This design was run with a modified .lib file in place of the original IHP SG13G2 PDK's. Gate delays, capacitances and power were changed (see the excerpt below), so these are not the results of the original IHP SG13G2. The PDK's .lef, .gds and wire RC files are unchanged.

## src/rtl/ac97_pcm_unpacker_pkg.sv

```systemverilog
// ac97_pcm_unpacker_pkg: shared AC-link slot constants and legal PCM sample widths
package ac97_pcm_unpacker_pkg;
  localparam int AC97_SLOT_W = 20;
  localparam int PCM_L = 3;
  localparam int PCM_R = 4;
  typedef enum int {SB_8 = 8, SB_16 = 16, SB_32 = 32} sample_bits_e;
endpackage

```

## src/rtl/ac97_pcm_unpacker_sample_fmt.sv

```systemverilog
// ac97_sample_fmt: combinational packed-sample to 20-bit slot formatter (ports: sample in, slot out)
module ac97_sample_fmt
  import ac97_pcm_unpacker_pkg::*;
#(
  parameter int SAMPLE_BITS = 16,
  parameter int SIGNED_8 = 0
) (
  input  logic [SAMPLE_BITS-1:0] sample,
  output logic [AC97_SLOT_W-1:0] slot
);
  if (SAMPLE_BITS == SB_8) begin : g_8
    // unsigned 8-bit PCM is offset binary; flipping the MSB yields two's complement
    assign slot = {(SIGNED_8 != 0) ? sample[7] : ~sample[7], sample[6:0], 12'b0};
  end else if (SAMPLE_BITS == SB_32) begin : g_32
    assign slot = sample[31:12];
  end else begin : g_16
    assign slot = {sample, 4'b0};
  end
endmodule

```

## src/rtl/ac97_pcm_unpacker.sv

```systemverilog
// ac97_pcm_unpacker: unpacks DMA FIFO words into per-frame PCM slot 3/4 data.
// Ports: ac97_bitclk/ac97_reset_b clock and async active-low reset; ac97_strobe frame pulse;
// enable playback; flush drops rest of word; fifo_data/fifo_empty FWFT FIFO head; fifo_pop;
// slot3/slot3_valid and slot4/slot4_valid registered slot outputs.
// Optional macro AC97_UNPACK_UNDERRUN_CNT_EN adds saturating underrun_count[15:0].
module ac97_pcm_unpacker
  import ac97_pcm_unpacker_pkg::*;
#(
  parameter int DATA_WIDTH = 64,
  parameter int SAMPLE_BITS = 16,
  parameter int NUM_CH = 2,
  parameter int SIGNED_8 = 0
) (
  input  logic                   ac97_bitclk,
  input  logic                   ac97_reset_b,
  input  logic                   ac97_strobe,
  input  logic                   enable,
  input  logic                   flush,
  input  logic [DATA_WIDTH-1:0]  fifo_data,
  input  logic                   fifo_empty,
  output logic                   fifo_pop,
  output logic [AC97_SLOT_W-1:0] slot3,
  output logic                   slot3_valid,
  output logic [AC97_SLOT_W-1:0] slot4,
  output logic                   slot4_valid
`ifdef AC97_UNPACK_UNDERRUN_CNT_EN
  ,
  output logic [15:0]            underrun_count
`endif
);
  localparam int SPW = DATA_WIDTH / SAMPLE_BITS;
  localparam int FPW = SPW / NUM_CH;
  localparam int IW = FPW > 1 ? $clog2(FPW) : 1;
  logic [FPW-1:0][NUM_CH-1:0][SAMPLE_BITS-1:0] frames;
  logic [IW-1:0] idx;
  logic [AC97_SLOT_W-1:0] fmt_l, fmt_r;
  logic last, emit;
  // little-endian packing: frame f, channel c sits at sample f*NUM_CH+c
  assign frames = fifo_data;
  assign last = idx == IW'(FPW - 1);
  assign emit = ac97_strobe & enable & ~fifo_empty & ~flush;
  // flush discards a partially consumed word only; an untouched word stays queued
  assign fifo_pop = flush ? (idx != '0) & ~fifo_empty : emit & last;
  ac97_sample_fmt #(.SAMPLE_BITS(SAMPLE_BITS), .SIGNED_8(SIGNED_8)) u_fmt_l (
    .sample(frames[idx][0]),
    .slot  (fmt_l)
  );
  if (NUM_CH > 1) begin : g_stereo
    ac97_sample_fmt #(.SAMPLE_BITS(SAMPLE_BITS), .SIGNED_8(SIGNED_8)) u_fmt_r (
      .sample(frames[idx][NUM_CH-1]),
      .slot  (fmt_r)
    );
  end else begin : g_mono
    assign fmt_r = fmt_l;
  end
  always_ff @(posedge ac97_bitclk or negedge ac97_reset_b) begin
    if (!ac97_reset_b) begin
      idx <= '0;
      slot3 <= '0;
      slot4 <= '0;
      slot3_valid <= 1'b0;
      slot4_valid <= 1'b0;
    end else begin
      if (flush) idx <= '0;
      else if (emit) idx <= last ? '0 : idx + 1'b1;
      if (emit) begin
        slot3 <= fmt_l;
        slot4 <= fmt_r;
      end
      if (ac97_strobe) begin
        slot3_valid <= emit;
        slot4_valid <= emit;
      end
    end
  end
`ifdef AC97_UNPACK_UNDERRUN_CNT_EN
  always_ff @(posedge ac97_bitclk or negedge ac97_reset_b) begin
    if (!ac97_reset_b) underrun_count <= '0;
    else if (ac97_strobe & enable & fifo_empty & ~flush & (underrun_count != 16'hFFFF))
      underrun_count <= underrun_count + 16'd1;
  end
`endif
endmodule

```

## config.mk

```make
export PLATFORM = ihp-sg13g2
export DESIGN_NAME = ac97_pcm_unpacker
export DESIGN_NICKNAME = d
export VERILOG_FILES = /design/src/rtl/ac97_pcm_unpacker_pkg.sv /design/src/rtl/ac97_pcm_unpacker_sample_fmt.sv /design/src/rtl/ac97_pcm_unpacker.sv
export SDC_FILE = /design/constraint.sdc
export NUM_CORES = 1
export LEC_CHECK = 0
export ABC_AREA = 1
export BUFFER_PORTS_ARGS = -buffer_cell sg13g2_buf_2
export CORE_MARGIN = 22
export CORE_UTILIZATION = 50
export DETAILED_ROUTE_END_ITERATION = 10
export LIB_FILES = /design/modified/sg13g2_stdcell_typ_1p20V_25C.lib
export PLACE_DENSITY_LB_ADDON = 0.05
export SKIP_CTS_REPAIR_TIMING = 1
export SYNTH_ARGS = -nofsm -noshare
export SYNTH_HDL_FRONTEND = slang
export SYNTH_HIERARCHICAL = 1
export SYNTH_SLANG_ARGS = --single-unit
export TNS_END_PERCENT = 100
```

## constraint.sdc

```tcl
create_clock -name ac97_bitclk -period 1.5 [get_ports ac97_bitclk]
set_input_delay 0.15 -clock ac97_bitclk [delete_from_list [all_inputs] [get_ports ac97_bitclk]]
set_output_delay 0.15 -clock ac97_bitclk [all_outputs]
set_load 0.03 [all_outputs]
```

## ihp-sg13g2_excerpts/config.mk

```make
# Excerpt of ihp-sg13g2/config.mk
# A value set with ?= is a default, which the design's own settings replace.
export DONT_USE_CELLS += \
sg13g2_lgcp_1 \
sg13g2_sighold \
sg13g2_slgcp_1 \
sg13g2_dfrbp_2
export MIN_ROUTING_LAYER    ?= Metal2
export MAX_ROUTING_LAYER    ?= Metal5
```

## ihp-sg13g2_excerpts/tech.lef

```lef
# Excerpt of ihp-sg13g2/lef/sg13g2_tech.lef
LAYER Metal1
  TYPE ROUTING ;
  DIRECTION HORIZONTAL ;
  PITCH 0.42 ;
  WIDTH 0.16 ;
END Metal1
LAYER Metal2
  TYPE ROUTING ;
  DIRECTION VERTICAL ;
  PITCH 0.48 ;
  WIDTH 0.20 ;
END Metal2
LAYER Metal3
  TYPE ROUTING ;
  DIRECTION HORIZONTAL ;
  PITCH 0.42 ;
  WIDTH 0.20 ;
END Metal3
LAYER Metal4
  TYPE ROUTING ;
  DIRECTION VERTICAL ;
  PITCH 0.48 ;
  WIDTH 0.20 ;
END Metal4
LAYER Metal5
  TYPE ROUTING ;
  DIRECTION HORIZONTAL ;
  PITCH 0.42 ;
  WIDTH 0.20 ;
END Metal5
# Excerpt of ihp-sg13g2/lef/sg13g2_stdcell.lef
SITE CoreSite
  CLASS CORE ;
  SIZE 0.48 BY 3.78 ;
END CoreSite
```

## ihp-sg13g2_excerpts/setRC.tcl

```tcl
# Excerpt of ihp-sg13g2/setRC.tcl
# kohm/um and pF/um, for estimates until the routed wires are extracted.
set_layer_rc -layer Metal2 -resistance 2.53519E-03 -capacitance 1.69121E-04
set_layer_rc -layer Metal3 -resistance 1.54329E-03 -capacitance 1.82832E-04
set_layer_rc -layer Metal4 -resistance 6.31424E-04 -capacitance 1.66454E-04
set_layer_rc -layer Metal5 -resistance 6.84051E-04 -capacitance 8.57431E-05
set_wire_rc -signal -resistance 2.07259E-03 -capacitance 1.73072E-04
set_wire_rc -clock -resistance 2.48603E-03 -capacitance 1.44812E-04
```

## ihp-sg13g2_excerpts/modified/cells.lib

```liberty
/* modified .lib (not the original values) */
/* Excerpt of the modified library that the flow read. It holds, for a selection of cell families,
   the type with the most instances after synthesis (run 1). It also covers part of the worst setup
   path after synthesis (run 1). Some of that path's arcs have their delay table, with only the
   index points near the path's slews and loads. Of an arc's conditions, only those that set its
   delay on the path are kept. Further tables are examples, with their first few index points only.
   Other cells, attributes and tables are omitted. */
/* /design/modified/sg13g2_stdcell_typ_1p20V_25C.lib (modified) */
library (sg13g2_stdcell_typ_1p20V_25C) {
  delay_model : table_lookup;
  capacitive_load_unit (1,pf);
  leakage_power_unit : "1pW";
  time_unit : "1ns";
  voltage_unit : "1V";
  nom_voltage : 1.2;
  power_lut_template (POWER_7x7ds1) {
    variable_1 : input_transition_time;
    variable_2 : total_output_net_capacitance;
  }
  lu_table_template (TIMING_DELAY_7x7ds1) {
    variable_1 : input_net_transition;
    variable_2 : total_output_net_capacitance;
  }
  power_lut_template (passive_POWER_7x1ds1) {
    variable_1 : input_transition_time;
  }
  cell (sg13g2_a21oi_1) {
    area : 9.072;
    cell_leakage_power : 111.043;
    pin (Y) {
      direction : "output";
      function : "!((A1*A2)+B1)";
      timing () {
        related_pin : "A2";
        timing_sense : negative_unate;
        timing_type : combinational;
        cell_fall (TIMING_DELAY_7x7ds1) {
          index_1 ("0.0186, 0.0966, 0.174");
          index_2 ("0.001, 0.0234");
          values ( \
            "0.0467872, 0.14792", \
            "0.077602, 0.187874", \
            "0.0978578, 0.222478" \
          );
        }
      }
      internal_power () {
        related_pin : "B1";
        rise_power (POWER_7x7ds1) {
          index_1 ("0.0186, 0.0966");
          index_2 ("0.001, 0.0234");
          values ( \
            "0.00224888, 0.00269757", \
            "0.00218927, 0.00244801" \
          );
        }
      }
    }
    pin (A1) {
      direction : "input";
      capacitance : 0.0029235;
    }
    pin (A2) {
      direction : "input";
      capacitance : 0.00295801;
    }
    pin (B1) {
      direction : "input";
      capacitance : 0.00279194;
    }
  }
  cell (sg13g2_and2_1) {
    area : 9.072;
    cell_leakage_power : 141.738;
    pin (X) {
      direction : "output";
      function : "(A*B)";
      timing () {
        related_pin : "A";
        timing_sense : positive_unate;
        timing_type : combinational;
        cell_rise (TIMING_DELAY_7x7ds1) {
          index_1 ("0.0186, 0.0966, 0.174");
          index_2 ("0.001, 0.0234");
          values ( \
            "0.0629826, 0.128328", \
            "0.0935628, 0.159833", \
            "0.11363, 0.180685" \
          );
        }
      }
    }
    pin (A) {
      direction : "input";
      capacitance : 0.00333075;
    }
    pin (B) {
      direction : "input";
      capacitance : 0.00332232;
    }
  }
  cell (sg13g2_buf_1) {
    area : 7.2576;
    cell_leakage_power : 92.6663;
    pin (X) {
      direction : "output";
      function : "A";
    }
    pin (A) {
      direction : "input";
      capacitance : 0.00230866;
    }
  }
  cell (sg13g2_buf_2) {
    area : 9.072;
    pin (X) {
      direction : "output";
      function : "A";
      timing () {
        related_pin : "A";
        timing_sense : positive_unate;
        timing_type : combinational;
        cell_rise (TIMING_DELAY_7x7ds1) {
          index_1 ("0.0186, 0.0966, 0.174");
          index_2 ("0.001, 0.0468, 0.078");
          values ( \
            "0.0863452, 0.194351, 0.261749", \
            "0.144003, 0.253673, 0.320998", \
            "0.181309, 0.293261, 0.360688" \
          );
        }
      }
    }
    pin (A) {
      direction : "input";
      capacitance : 0.00267165;
    }
  }
  cell (sg13g2_dfrbpq_1) {
    area : 48.9888;
    cell_leakage_power : 474.78;
    pin (Q) {
      direction : "output";
      function : "IQ";
      timing () {
        related_pin : "CLK";
        timing_sense : non_unate;
        timing_type : rising_edge;
        cell_rise (TIMING_DELAY_7x7ds1) {
          index_1 ("0.0186, 0.0966");
          index_2 ("0.001, 0.0234");
          values ( \
            "0.234468, 0.332334", \
            "0.290824, 0.389553" \
          );
        }
      }
    }
    pin (CLK) {
      direction : "input";
      capacitance : 0.00246502;
      internal_power () {
        rise_power (passive_POWER_7x1ds1) {
          index_1 ("0.0186, 0.0966");
          values ( \
            "0.00751182, 0.00724914" \
          );
        }
      }
    }
    pin (D) {
      direction : "input";
      capacitance : 0.00126346;
    }
    pin (RESET_B) {
      direction : "input";
      capacitance : 0.00452713;
    }
    ff (IQ,IQN) {
      clear : "RESET_B'";
      clocked_on : "CLK";
      next_state : "D";
    }
  }
  cell (sg13g2_inv_1) {
    area : 5.4432;
    cell_leakage_power : 67.4134;
    pin (Y) {
      direction : "output";
      function : "!(A)";
      timing () {
        related_pin : "A";
        timing_sense : negative_unate;
        timing_type : combinational;
        cell_rise (TIMING_DELAY_7x7ds1) {
          index_1 ("0.0186, 0.0966");
          index_2 ("0.001, 0.0234");
          values ( \
            "0.0267341, 0.110366", \
            "0.0517834, 0.165593" \
          );
        }
      }
    }
    pin (A) {
      direction : "input";
      capacitance : 0.0031542;
    }
  }
  cell (sg13g2_mux2_1) {
    area : 18.144;
    cell_leakage_power : 342.411;
    pin (X) {
      direction : "output";
      function : "(!S*A0)+(S*A1)";
      timing () {
        related_pin : "S";
        timing_sense : negative_unate;
        timing_type : combinational;
        when : "(A0 * !A1)";
        cell_fall (TIMING_DELAY_7x7ds1) {
          index_1 ("0.174, 0.3294, 0.6408");
          index_2 ("0.001, 0.0234");
          values ( \
            "0.193266, 0.259153", \
            "0.223782, 0.289763", \
            "0.268417, 0.334422" \
          );
        }
      }
      internal_power () {
        related_pin : "S";
        rise_power (POWER_7x7ds1) {
          index_1 ("0.0186, 0.0966");
          index_2 ("0.001, 0.0234");
          values ( \
            "0.00508299, 0.00529613", \
            "0.00503184, 0.00523417" \
          );
        }
      }
    }
    pin (A0) {
      direction : "input";
      capacitance : 0.00325324;
    }
    pin (A1) {
      direction : "input";
      capacitance : 0.00337499;
    }
    pin (S) {
      direction : "input";
      capacitance : 0.00590886;
    }
  }
  cell (sg13g2_nor2_1) {
    area : 7.2576;
    cell_leakage_power : 72.9727;
    pin (Y) {
      direction : "output";
      function : "!(A+B)";
      timing () {
        related_pin : "A";
        timing_sense : negative_unate;
        timing_type : combinational;
        cell_rise (TIMING_DELAY_7x7ds1) {
          index_1 ("0.0186, 0.0966");
          index_2 ("0.001, 0.0234");
          values ( \
            "0.0599855, 0.247271", \
            "0.0938232, 0.291777" \
          );
        }
      }
    }
    pin (A) {
      direction : "input";
      capacitance : 0.00407451;
    }
    pin (B) {
      direction : "input";
      capacitance : 0.00391154;
    }
  }
  cell (sg13g2_tielo) {
    area : 7.2576;
    cell_leakage_power : 50.3278;
    pin (L_LO) {
      direction : "output";
      function : "0";
    }
  }
}
```

# results with the modified .lib
; Use of the excerpt's cells after synthesis (run 1)
[synth_cells_by_type]
columns = lib_cell, n, total_area_um2
row1 = a21oi_1, 83, 753.0
row2 = buf_1, 45, 326.6
row3 = inv_1, 43, 234.1
row4 = dfrbpq_1, 42, 2057.5
row5 = mux2_1, 32, 580.6
row6 = buf_2, 9, 81.6
row7 = nor2_1, 3, 21.8
row8 = and2_1, 2, 18.1
row9 = tielo, 2, 14.5
row10 = types not in the excerpt (3), 7, 137.9
row11 = total, 268, 4225.7

; Cell delays on the worst setup path before layout (run 1)
; No wires, ideal clock.
[synth_launch]
kind = reg-to-reg
launch_clock_arrival_ns = 0.0000
[synth_path_arcs]
columns = lib_cell, arc, edge_in_out, input_transition_ns, output_load_pF, arc_delay_ns
row1 = dfrbpq_1, CLK->Q, rise->rise, 0.0000, 0.0027, 0.2285
row2 = buf_2, A->X, rise->rise, 0.0356, 0.0292, 0.1658
row3 = buf_2, A->X, rise->rise, 0.1082, 0.0596, 0.2873
row4 = mux2_1, S->X, rise->fall, 0.2009, 0.0023, 0.2023
row5 = buf_1, A->X, fall->fall, 0.0328, 0.0031, 0.0983
row6 = inv_1, A->Y, fall->rise, 0.0322, 0.0030, 0.0390
row7 = a21oi_1, A2->Y, rise->fall, 0.0303, 0.0013, 0.0527
[synth_capture]
t_arrival_ns = 1.0739
required_time_ns = 1.3147
slack_ns = 0.2408

# results with the modified .lib
==> flow_summary.json, run 1 <==
{
  "tritoncts": "built",
  "die_w_um": 136,
  "detailedPlacementHpwl_um": 7630,
  "cts_inserted_buffers": 9,
  "endpoint": "slot3[18]",
  "synth_seq_area_share_pct": 48.7,
  "n_antenna_cell": 0,
  "critical_path_required_ns": 1.70,
  "tapCellCount": 0,
  "ant_nets": 0,
  "firstDrtPassIters": 4,
  "hold_viol_final": 0,
  "r2r_setup_slack_ns": 0.1,
  "cts_root_buffer": "buf_4",
  "worst_slew_margin_rel_pct": 84.8,
  "floorplan.die.height_um": 136,
  "synth_cells": 268,
  "timing.rr.start": "idx",
  "place.port_buffers": 112,
  "critPathMaxFanout": 8,
  "globalplace.congestion": 0.549,
  "ir_worst_vdd_mv": 2.71,
  "cp-end-kind": "flip-flop",
  "placement.setup.worst_slack_ns": 0.118,
  "max_slew.worst_pin.slew_ns": 0.382,
  "post_synth_main_area_contributors": "dfrbpq_1 (49%), a21oi_1 (18%), mux2_1 (14%)",
  "setup_repair_after_global_routing_missed_its_margin": "false",
  "iter_0_drt_violations": 73,
  "synth.distinct_cells": 12,
  "skew_ns": 0.00312,
  "netlist_area_um2": 4230,
  "synth.yosys.warnings": 5,
  "drv_slew": 0,
  "wl_metal3_um": 3970,
  "drt_drc_violations_left": 0,
  "maximum_number_of_pins_on_one_net_before_global_route_repair": 9,
  "yosys_most_used_dff": "dfrbpq_1",
  "ys_ff_latch": 42,
  "worstHoldPathType": "in2reg",
  "final_clock_period_utilization_by_the_worst_path_pct": 93.6,
  "routed_wire_length_per_instance_um": 24.6,
  "number_of_max_fanout_violations_in_the_final_report": 0,
  "globalRouteTotalUtil_pct": 7.10,
  "path_clk_slew_ns": 0.07,
  "overflow": 0,
  "crit_arrival_ns": 1.60,
  "num_vias": 1923,
  "setup_total_negative_slack_ns": 0,
  "metal2Wirelength_um": 5340,
  "synth.top_cells.by_count": "a21oi_1 (83), buf_1 (45), inv_1 (43)",
  "max_freq_mhz": 712,
  "final-setup-viol-count": 0,
  "post-synth-top-count-cell": "a21oi_1",
  "worst-setup-path-type": "reg2reg",
  "number_of_global_route_vias_before_repair": 2070,
  "syn-mean-instance-area_um2": 15.8,
  "flow.area_growth_from_synthesis_pct": 24.8,
  "wire_length_of_the_first_global_routing_pass_um": 13800,
  "regToRegEndpoint": "slot3[18]",
  "power.density_nw_per_um2": 434,
  "netlist.area_leader.share_pct": 48.7,
  "final_layout_size_suffix_gt1_share_pct": 36.6,
  "num_rows": 24,
  "die_area_um2": 18500,
  "numClockSinks": 42,
  "synth_largest_area_cell": "dfrbpq_1",
  "grt_antenna_before_repair": 0,
  "critPathLaunchType": "flip-flop",
  "h-tree-depth": 3,
  "core_um2": 8320,
  "static-leakage-power_nw": 196,
  "ff2ff_path_depth": 5,
  "final.setup.worst_slack_ns": 0.0958,
  "run_status": "finished, final reports clean",
  "via_per_inst": 5.06,
  "postRouteWirelength_um": 9340,
  "critPathLaunch": "idx",
  "ioPinCount": 113,
  "num-nets-final": 446,
  "metal4_routed_wl_um": 32,
  "clkLatencyLatePin_ns": 0.38,
  "report.power.total_w": 0.00229,
  "initial_utilization_pct": 50.8,
  "drv_cap": 0,
  "cts.path.max_buffers": 2,
  "timing.final.crit_period_ns": 1.40
}
[critical path: stages (launching register included)]
cell	delay, ns
dfrbpq_2	0.30
buf_2	0.17
buf_1	0.39
mux2_1	0.24
inv_1	0.05
a21oi_1	0.06
[flip-flops by register name, summed over array words and instances, names as in the netlist]
name / count
slot4_valid: 1
slot3: 20
idx: 1
slot4: 20
[power by group]
part	total (W)	internal [W]	switching [W]
Clock	0.000415	0.000168	0.000247
Combinational	0.000615	0.000185	0.000430
Sequential	0.00126	0.00119	0.0000682
Total	0.00229	0.00155	0.000746
[routing by layer]
layer	share of wire, %	track usage, %	up-vias
Metal1	-	-	1076
Metal2	57	19.1	833
Metal3	43	10.4	14
Metal4	0.34	0	0
Metal5	0	0	-
[how the worst min path moves through the flow]
stage | start | endpoint | cells after the start
6_report | ac97_strobe | slot4_valid | 4
5_1_grt | ac97_strobe | slot4_valid | 4
3_3_place_gp | slot3[1] | slot3[1] | 2
3_5_place_dp | slot3[15] | slot3[15] | 2
4_1_cts | ac97_strobe | slot4_valid | 4
2_1_floorplan | ac97_reset_b | idx | 0
[cells in the final DEF, fill, tap and decap left out, types with 2 or more instances in the layout]
cell	count
and2_1	2
inv_1	43
buf_1	28
mux2_1	32
buf_8	2
tielo	8
buf_2	125
buf_4	10
nor2_1	3
a21oi_1	83
dfrbpq_1	41
[final cells by class]
type / count / area [um^2]
fill: 452 / 3040
clock buffer: 15 / 185
timing repair buffer: 150 / 1340
multi-input combinational: 122 / 1390
tie: 8 / 58.1
sequential: 42 / 2060
inverter: 43 / 234
[stage by stage]
| step | utilization [%] | instance area, um^2 | hold slack (ns) | std cells |
|---|---|---|---|---|
| CTS | 63.2 | 5260 | 0.0632 | 379 |
| global route | 63.4 | 5270 | 0.0673 | 380 |
| finish | 63.4 | 5270 | 0.0660 | 380 |
| floorplan | - | 4270 | 0.296 | 274 |
| global placement | 60.9 | 5070 | 0.381 | 363 |
| detailed placement | 61.0 | 5070 | 0.385 | 364 |
[kinds of logic (layout without fill, tap and decap cells)]
logic type      count (synthesis)  count (layout)  synth area share, %
flops                          42              42                 48.7
other cells                     2               8                0.343
buf+inv                       102             208                 18.0
compound gates                 83              83                 17.8
simple gates                    7               7                 1.42
mux                            32              32                 13.7
(Power assumes the default switching activity.)
==> run 2, diff against run 1 <==
- SETUP_SLACK_MARGIN: unset -> 0.3
# results with the modified .lib
==> run 2 against run 1 <==
Combinational power increased by 6.3%. Critical path type is now reg2out. Wire length rose by 2.7%. Via count rose by 1.6%. Highest routed layer unchanged. Sequential share of layout area shrank 2.0 points. Register-to-register slack better by 0.04 ns. Clock skew rose by 0.0036 ns. Fmax down 1.2%. Total power up 1.6%. Count of clock-buffer cells in the layout stayed put. Largest cell class unchanged.
==> flow_summary.json, run 2 (synthesized netlist as in run 1, its figures left out) <==
{
  "place.port_buffers": 112,
  "detailedPlacementHpwl_um": 7680,
  "number_of_global_route_vias_before_repair": 2125,
  "multi_input_comb_area_um2": 1430,
  "crit_arrival_ns": 1.27,
  "final_core_utilization_pct": 66.9,
  "clockPowerShare_pct": 17.5,
  "biggestRegsByFlops": "slot3 x20, slot4 x20",
  "min_from": "ac97_strobe",
  "globalplace.congestion": 0.542,
  "h-tree-depth": 3,
  "max_freq_mhz": 704,
  "num-nets-final": 452,
  "n_antenna_cell": 0,
  "ir_worst_vdd_mv": 4.26,
  "sw_frac_of_total_pct": 32.7,
  "mostFrequentLayoutCells": "buf_2 (123), a21oi_1 (77), dfrbpq_1 (41), inv_1 (33), mux2_1 (32)",
  "drv_cap": 0,
  "via_per_inst": 5.06,
  "drv_slew": 0,
  "worst-setup-path-type": "reg2out",
  "cellInternalPower_w": 0.00157,
  "critical_path_required_ns": 1.35,
  "final_clock_period_utilization_by_the_worst_path_pct": 94.7,
  "static-leakage-power_nw": 189,
  "grt_antenna_before_repair": 0,
  "firstDrtPassIters": 4,
  "final_cell_count_no_fill": 386,
  "wl_metal3_um": 4080,
  "globalRouteTotalUtil_pct": 7.23,
  "num_rows": 24,
  "max_slew.worst_pin.slew_ns": 0.314,
  "timing.rr.start": "idx",
  "cts.path.max_buffers": 2,
  "fill_cells": 436,
  "iter_0_drt_violations": 74,
  "combinationalPowerShare_pct": 28.1,
  "final.setup.worst_slack_ns": 0.0790,
  "most_frequent_standard_cell_in_the_layout_excluding_fill_and_tap_cells": "buf_2",
  "clkLatencyLatePin_ns": 0.38,
  "wire_length_of_the_first_global_routing_pass_um": 14300,
  "number_of_max_fanout_violations_in_the_final_report": 0,
  "run_status": "finished, final reports clean",
  "routed_wire_length_per_instance_um": 24.8,
  "seqPwrFrac_pct": 54.4,
  "flow.area_growth_from_synthesis_pct": 31.6,
  "skew_ns": 0.00675,
  "cts_inserted_buffers": 9,
  "power.density_nw_per_um2": 418,
  "final-setup-viol-count": 0,
  "tapCellCount": 0,
  "placement.setup.worst_slack_ns": 0.140,
  "p_sw_w": 0.000762,
  "path_clk_slew_ns": 0.07,
  "floorplan.die.height_um": 136,
  "cts_root_buffer": "buf_4",
  "metal4_routed_wl_um": 48,
  "num_vias": 1953,
  "timing.final.crit_period_ns": 1.42,
  "drt_drc_violations_left": 0,
  "overflow": 0,
  "core_um2": 8320,
  "sequential_cell_area_um2": 2060,
  "cp-end-kind": "output pin",
  "final_layout_size_suffix_gt1_share_pct": 42.7,
  "dp_cells": 363,
  "initial_utilization_pct": 50.8,
  "maximum_number_of_pins_on_one_net_before_global_route_repair": 9,
  "ant_nets": 0,
  "critPathMaxFanout": 6,
  "setup_repair_after_global_routing_missed_its_margin": "true",
  "regToRegEndpoint": "slot3[18]",
  "critPathLaunchType": "flip-flop",
  "tritoncts": "built",
  "worstHoldPathType": "in2reg",
  "die_area_um2": 18500,
  "metal2Wirelength_um": 5460,
  "worst_slew_margin_rel_pct": 87.5,
  "ioPinCount": 113,
  "critPathLaunch": "idx",
  "hold_path_end": "slot4_valid",
  "dr.max_layer_used": "Metal4",
  "postRouteWirelength_um": 9590,
  "hold_viol_final": 0,
  "ff2ff_path_depth": 6,
  "number_of_cells_on_the_worst_hold_path": 4,
  "die_w_um": 136,
  "r2r_setup_slack_ns": 0.14,
  "whs_ns": 0.0760,
  "numClockSinks": 42
}
run 2: stage by stage:
step                      TNS [ns]  power [W]  instance area, um^2
final                            0    0.00233                 5560
after CTS                   -0.117    0.00233                 5380
after detailed placement         0    0.00192                 5200
after global placement           0    0.00191                 5200
after global routing             0    0.00246                 5560
after floorplan                  0    0.00167                 4290
run 2: worst max-delay path, stage by stage, from the launching register on:
cell	delay [ns]
dfrbpq_2	0.38
inv_4	0.07
nor2_2	0.09
nor2b_2	0.19
buf_8	0.17
run 2: worst max-delay path by stage:
stage | slack [ns] | depth (start not counted) | endpoint
floorplan | 0.28 | 6 | slot3[10]
CTS | -0.12 | 4 | fifo_pop
global route | 0.02 | 4 | fifo_pop
global placement | 0.20 | 5 | slot3[14]
finish | 0.08 | 4 | fifo_pop
detailed placement | 0.14 | 5 | slot3[10]
run 2: area by class of cell:
cell class                 count  share of cell area (%)
timing repair buffer         156                    28.2
clock buffer                  15                    3.33
tie                            8                    1.04
inverter                      43                    4.60
sequential                    42                    37.0
multi-input combinational    122                    25.8
run 2: power groups by stage:
stage / logic, W / registers [W] / clock network (W)
after floorplan: 0.000193 / 0.00148 / 0
final: 0.000654 / 0.00127 / 0.000407
after detailed placement: 0.000640 / 0.00128 / 0
after global routing: 0.000718 / 0.00128 / 0.000458
after global placement: 0.000631 / 0.00128 / 0
after CTS: 0.000642 / 0.00127 / 0.000421
run 2: layer usage:
metal / GRT usage [%] / vias up
Metal3: 11.0 / 13
Metal2: 19.0 / 849
Metal5: 0 / -
Metal1: - / 1091
Metal4: 0 / 0
==> run 3, diff against run 2 <==
- CORE_UTILIZATION: 50 -> 45
- clock period: 1.5 -> 1.25 ns (I/O delays scaled with it)
# results with the modified .lib
==> run 3 against run 2 <==
The run now ends with setup timing unresolved. Total power grew 35%. Sequential power grew 28%. Non-clock buffer count grew 25. Critical path depth is the same. Count of clock-buffer cells in the layout is the same. Via count grew 4.3%. First-iteration DRC count grew 11%. Combinational power grew 57%. Sequential share of layout area shrank 3.9 points. Critical path type unchanged.
==> flow_summary.json, run 3 (synthesized netlist as in run 1, its figures left out) <==
{
  "routed_wire_length_per_instance_um": 24.8,
  "cts_inserted_buffers": 9,
  "hold_viol_final": 0,
  "final_layout_size_suffix_gt1_share_pct": 47.0,
  "cp-end-kind": "output pin",
  "crit_path_cell_trace": "inv_2, nor2_2, nor2b_2, buf_8",
  "final-setup-viol-count": 14,
  "wire_length_of_the_first_global_routing_pass_um": 14500,
  "crit_arrival_ns": 1.20,
  "p_sw_w": 0.00100,
  "firstDrtPassIters": 4,
  "power.density_nw_per_um2": 490,
  "num_rows": 25,
  "failed_checks": "setup timing",
  "ant_nets": 0,
  "biggestRegsByFlops": "slot3 x20, slot4 x20",
  "sw_frac_of_total_pct": 31.8,
  "critPathMaxFanout": 3,
  "worstHoldPathType": "in2reg",
  "place.port_buffers": 112,
  "metal4_routed_wl_um": 65,
  "drv_slew": 0,
  "max_slew.worst_pin.slew_ns": 0.339,
  "clkLatencyLatePin_ns": 0.38,
  "cts_root_buffer": "buf_4",
  "core_um2": 9120,
  "ir_worst_vdd_mv": 6.60,
  "die_area_um2": 19900,
  "postRouteWirelength_um": 10200,
  "h-tree-depth": 3,
  "metal2Wirelength_um": 6050,
  "ioPinCount": 113,
  "cts.path.max_buffers": 2,
  "number_of_cells_on_the_worst_hold_path": 4,
  "critical_path_required_ns": 1.12,
  "worst_slew_margin_rel_pct": 86.5,
  "crit_path_max_incr_delay_ns": 0.32,
  "final.setup.worst_slack_ns": -0.0720,
  "timing.final.crit_period_ns": 1.32,
  "combinationalPowerShare_pct": 32.7,
  "wl_metal3_um": 4070,
  "detailedPlacementHpwl_um": 7930,
  "num_vias": 2037,
  "maximum_number_of_pins_on_one_net_before_global_route_repair": 9,
  "run_status": "finished, violations left",
  "placement.setup.worst_slack_ns": 0.0468,
  "path_clk_slew_ns": 0.07,
  "num-nets-final": 477,
  "report.power.total_w": 0.00315,
  "floorplan.die.height_um": 141,
  "fill_cells": 436,
  "final_clock_period_utilization_by_the_worst_path_pct": 106,
  "setup_repair_after_global_routing_missed_its_margin": "true",
  "tapCellCount": 0,
  "mostFrequentLayoutCells": "a21oi_1 (83), buf_2 (81), buf_8 (59), buf_1 (47), inv_1 (42)",
  "critPathLaunchType": "flip-flop",
  "initial_utilization_pct": 46.3,
  "grt_antenna_before_repair": 0,
  "numClockSinks": 42,
  "drt_drc_violations_left": 0,
  "flow.area_growth_from_synthesis_pct": 52.0,
  "tritoncts": "built",
  "slowest_stage": "dfrbpq_2",
  "globalRouteTotalUtil_pct": 6.73,
  "most_frequent_standard_cell_in_the_layout_excluding_fill_and_tap_cells": "a21oi_1",
  "ff2ff_path_depth": 6,
  "skew_ns": 0.00485,
  "worst-setup-path-type": "reg2out",
  "via_per_inst": 4.96,
  "drv_cap": 0,
  "die_w_um": 141,
  "clockPowerShare_pct": 15.9,
  "overflow": 0,
  "cellInternalPower_w": 0.00215,
  "globalplace.congestion": 0.539,
  "number_of_max_fanout_violations_in_the_final_report": 0,
  "iter_0_drt_violations": 82,
  "max_freq_mhz": 756,
  "setup_total_negative_slack_ns": -0.434,
  "n_antenna_cell": 0,
  "number_of_global_route_vias_before_repair": 2151,
  "static-leakage-power_nw": 206,
  "seqPwrFrac_pct": 51.3
}
==> run 3: cell types whose count changed in the layout (fill, tap and decap cells not counted), moves of 8 or more <==
| cell | change |
|---|---|
| dfrbpq_2 | +39 |
| inv_1 | +9 |
| buf_2 | -42 |
| buf_1 | +21 |
| dfrbpq_1 | -39 |
| buf_8 | +48 |
| inv_2 | -8 |
==> run 3: final timing paths <==
kind	startpoint	to	slack (ns)
worst max-delay path	idx	fifo_pop	-0.07
max in group asynchronous	ac97_reset_b	slot4[6]	0.61
worst max register to register	idx	slot4[8]	-0.05
worst min-delay path	ac97_strobe	slot4_valid	0.05
min in group asynchronous	ac97_reset_b	slot4[10]	0.14
worst min register to register	slot3[8]	slot3[8]	0.43
==> run 3: cell type report <==
type / count / area (um^2) / area share (%)
clock buffers: 15 / 185 / 2.88
inverters: 43 / 236 / 3.67
multi-input cells: 122 / 1400 / 21.8
tie cells: 8 / 58.1 / 0.904
flip-flops and latches: 42 / 2130 / 33.2
repair buffers: 181 / 2410 / 37.6
==> run 3: stage by stage <==
step	hold WS (ns)	area, um^2	cells	utilization (%)
floorplan	0.271	4400	274	-
finish	0.0454	6420	411	70.4
global placement	0.381	5350	372	58.6
detailed placement	0.385	5350	372	58.6
global route	0.0213	6420	411	70.4
CTS	0.0242	5530	387	60.7
==> run 3: layer usage <==
| metal | vias to the layer above | part of all wire [%] | global-route usage, % |
|---|---|---|---|
| Metal2 | 884 | 59 | 17.8 |
| Metal4 | 0 | 0.64 | 0 |
| Metal1 | 1140 | - | - |
| Metal5 | - | 0 | 0 |
| Metal3 | 13 | 40 | 10.1 |
==> run 3: power by group through the flow <==
stage / clock, W / sequential (W) / combinational [W]
3_3_place_gp: 0 / 0.00154 / 0.000769
5_1_grt: 0.000566 / 0.00163 / 0.00112
6_report: 0.000502 / 0.00162 / 0.00103
4_1_cts: 0.000515 / 0.00152 / 0.000781
2_1_floorplan: 0 / 0.00178 / 0.000245
3_5_place_dp: 0 / 0.00154 / 0.000779
==> run 3: worst max-delay path, delay by kind of cell, from the launching register on <==
family	cells	cell delay (ns)
simple gates	2	0.27
buf+inv	2	0.23
flops	1	0.32
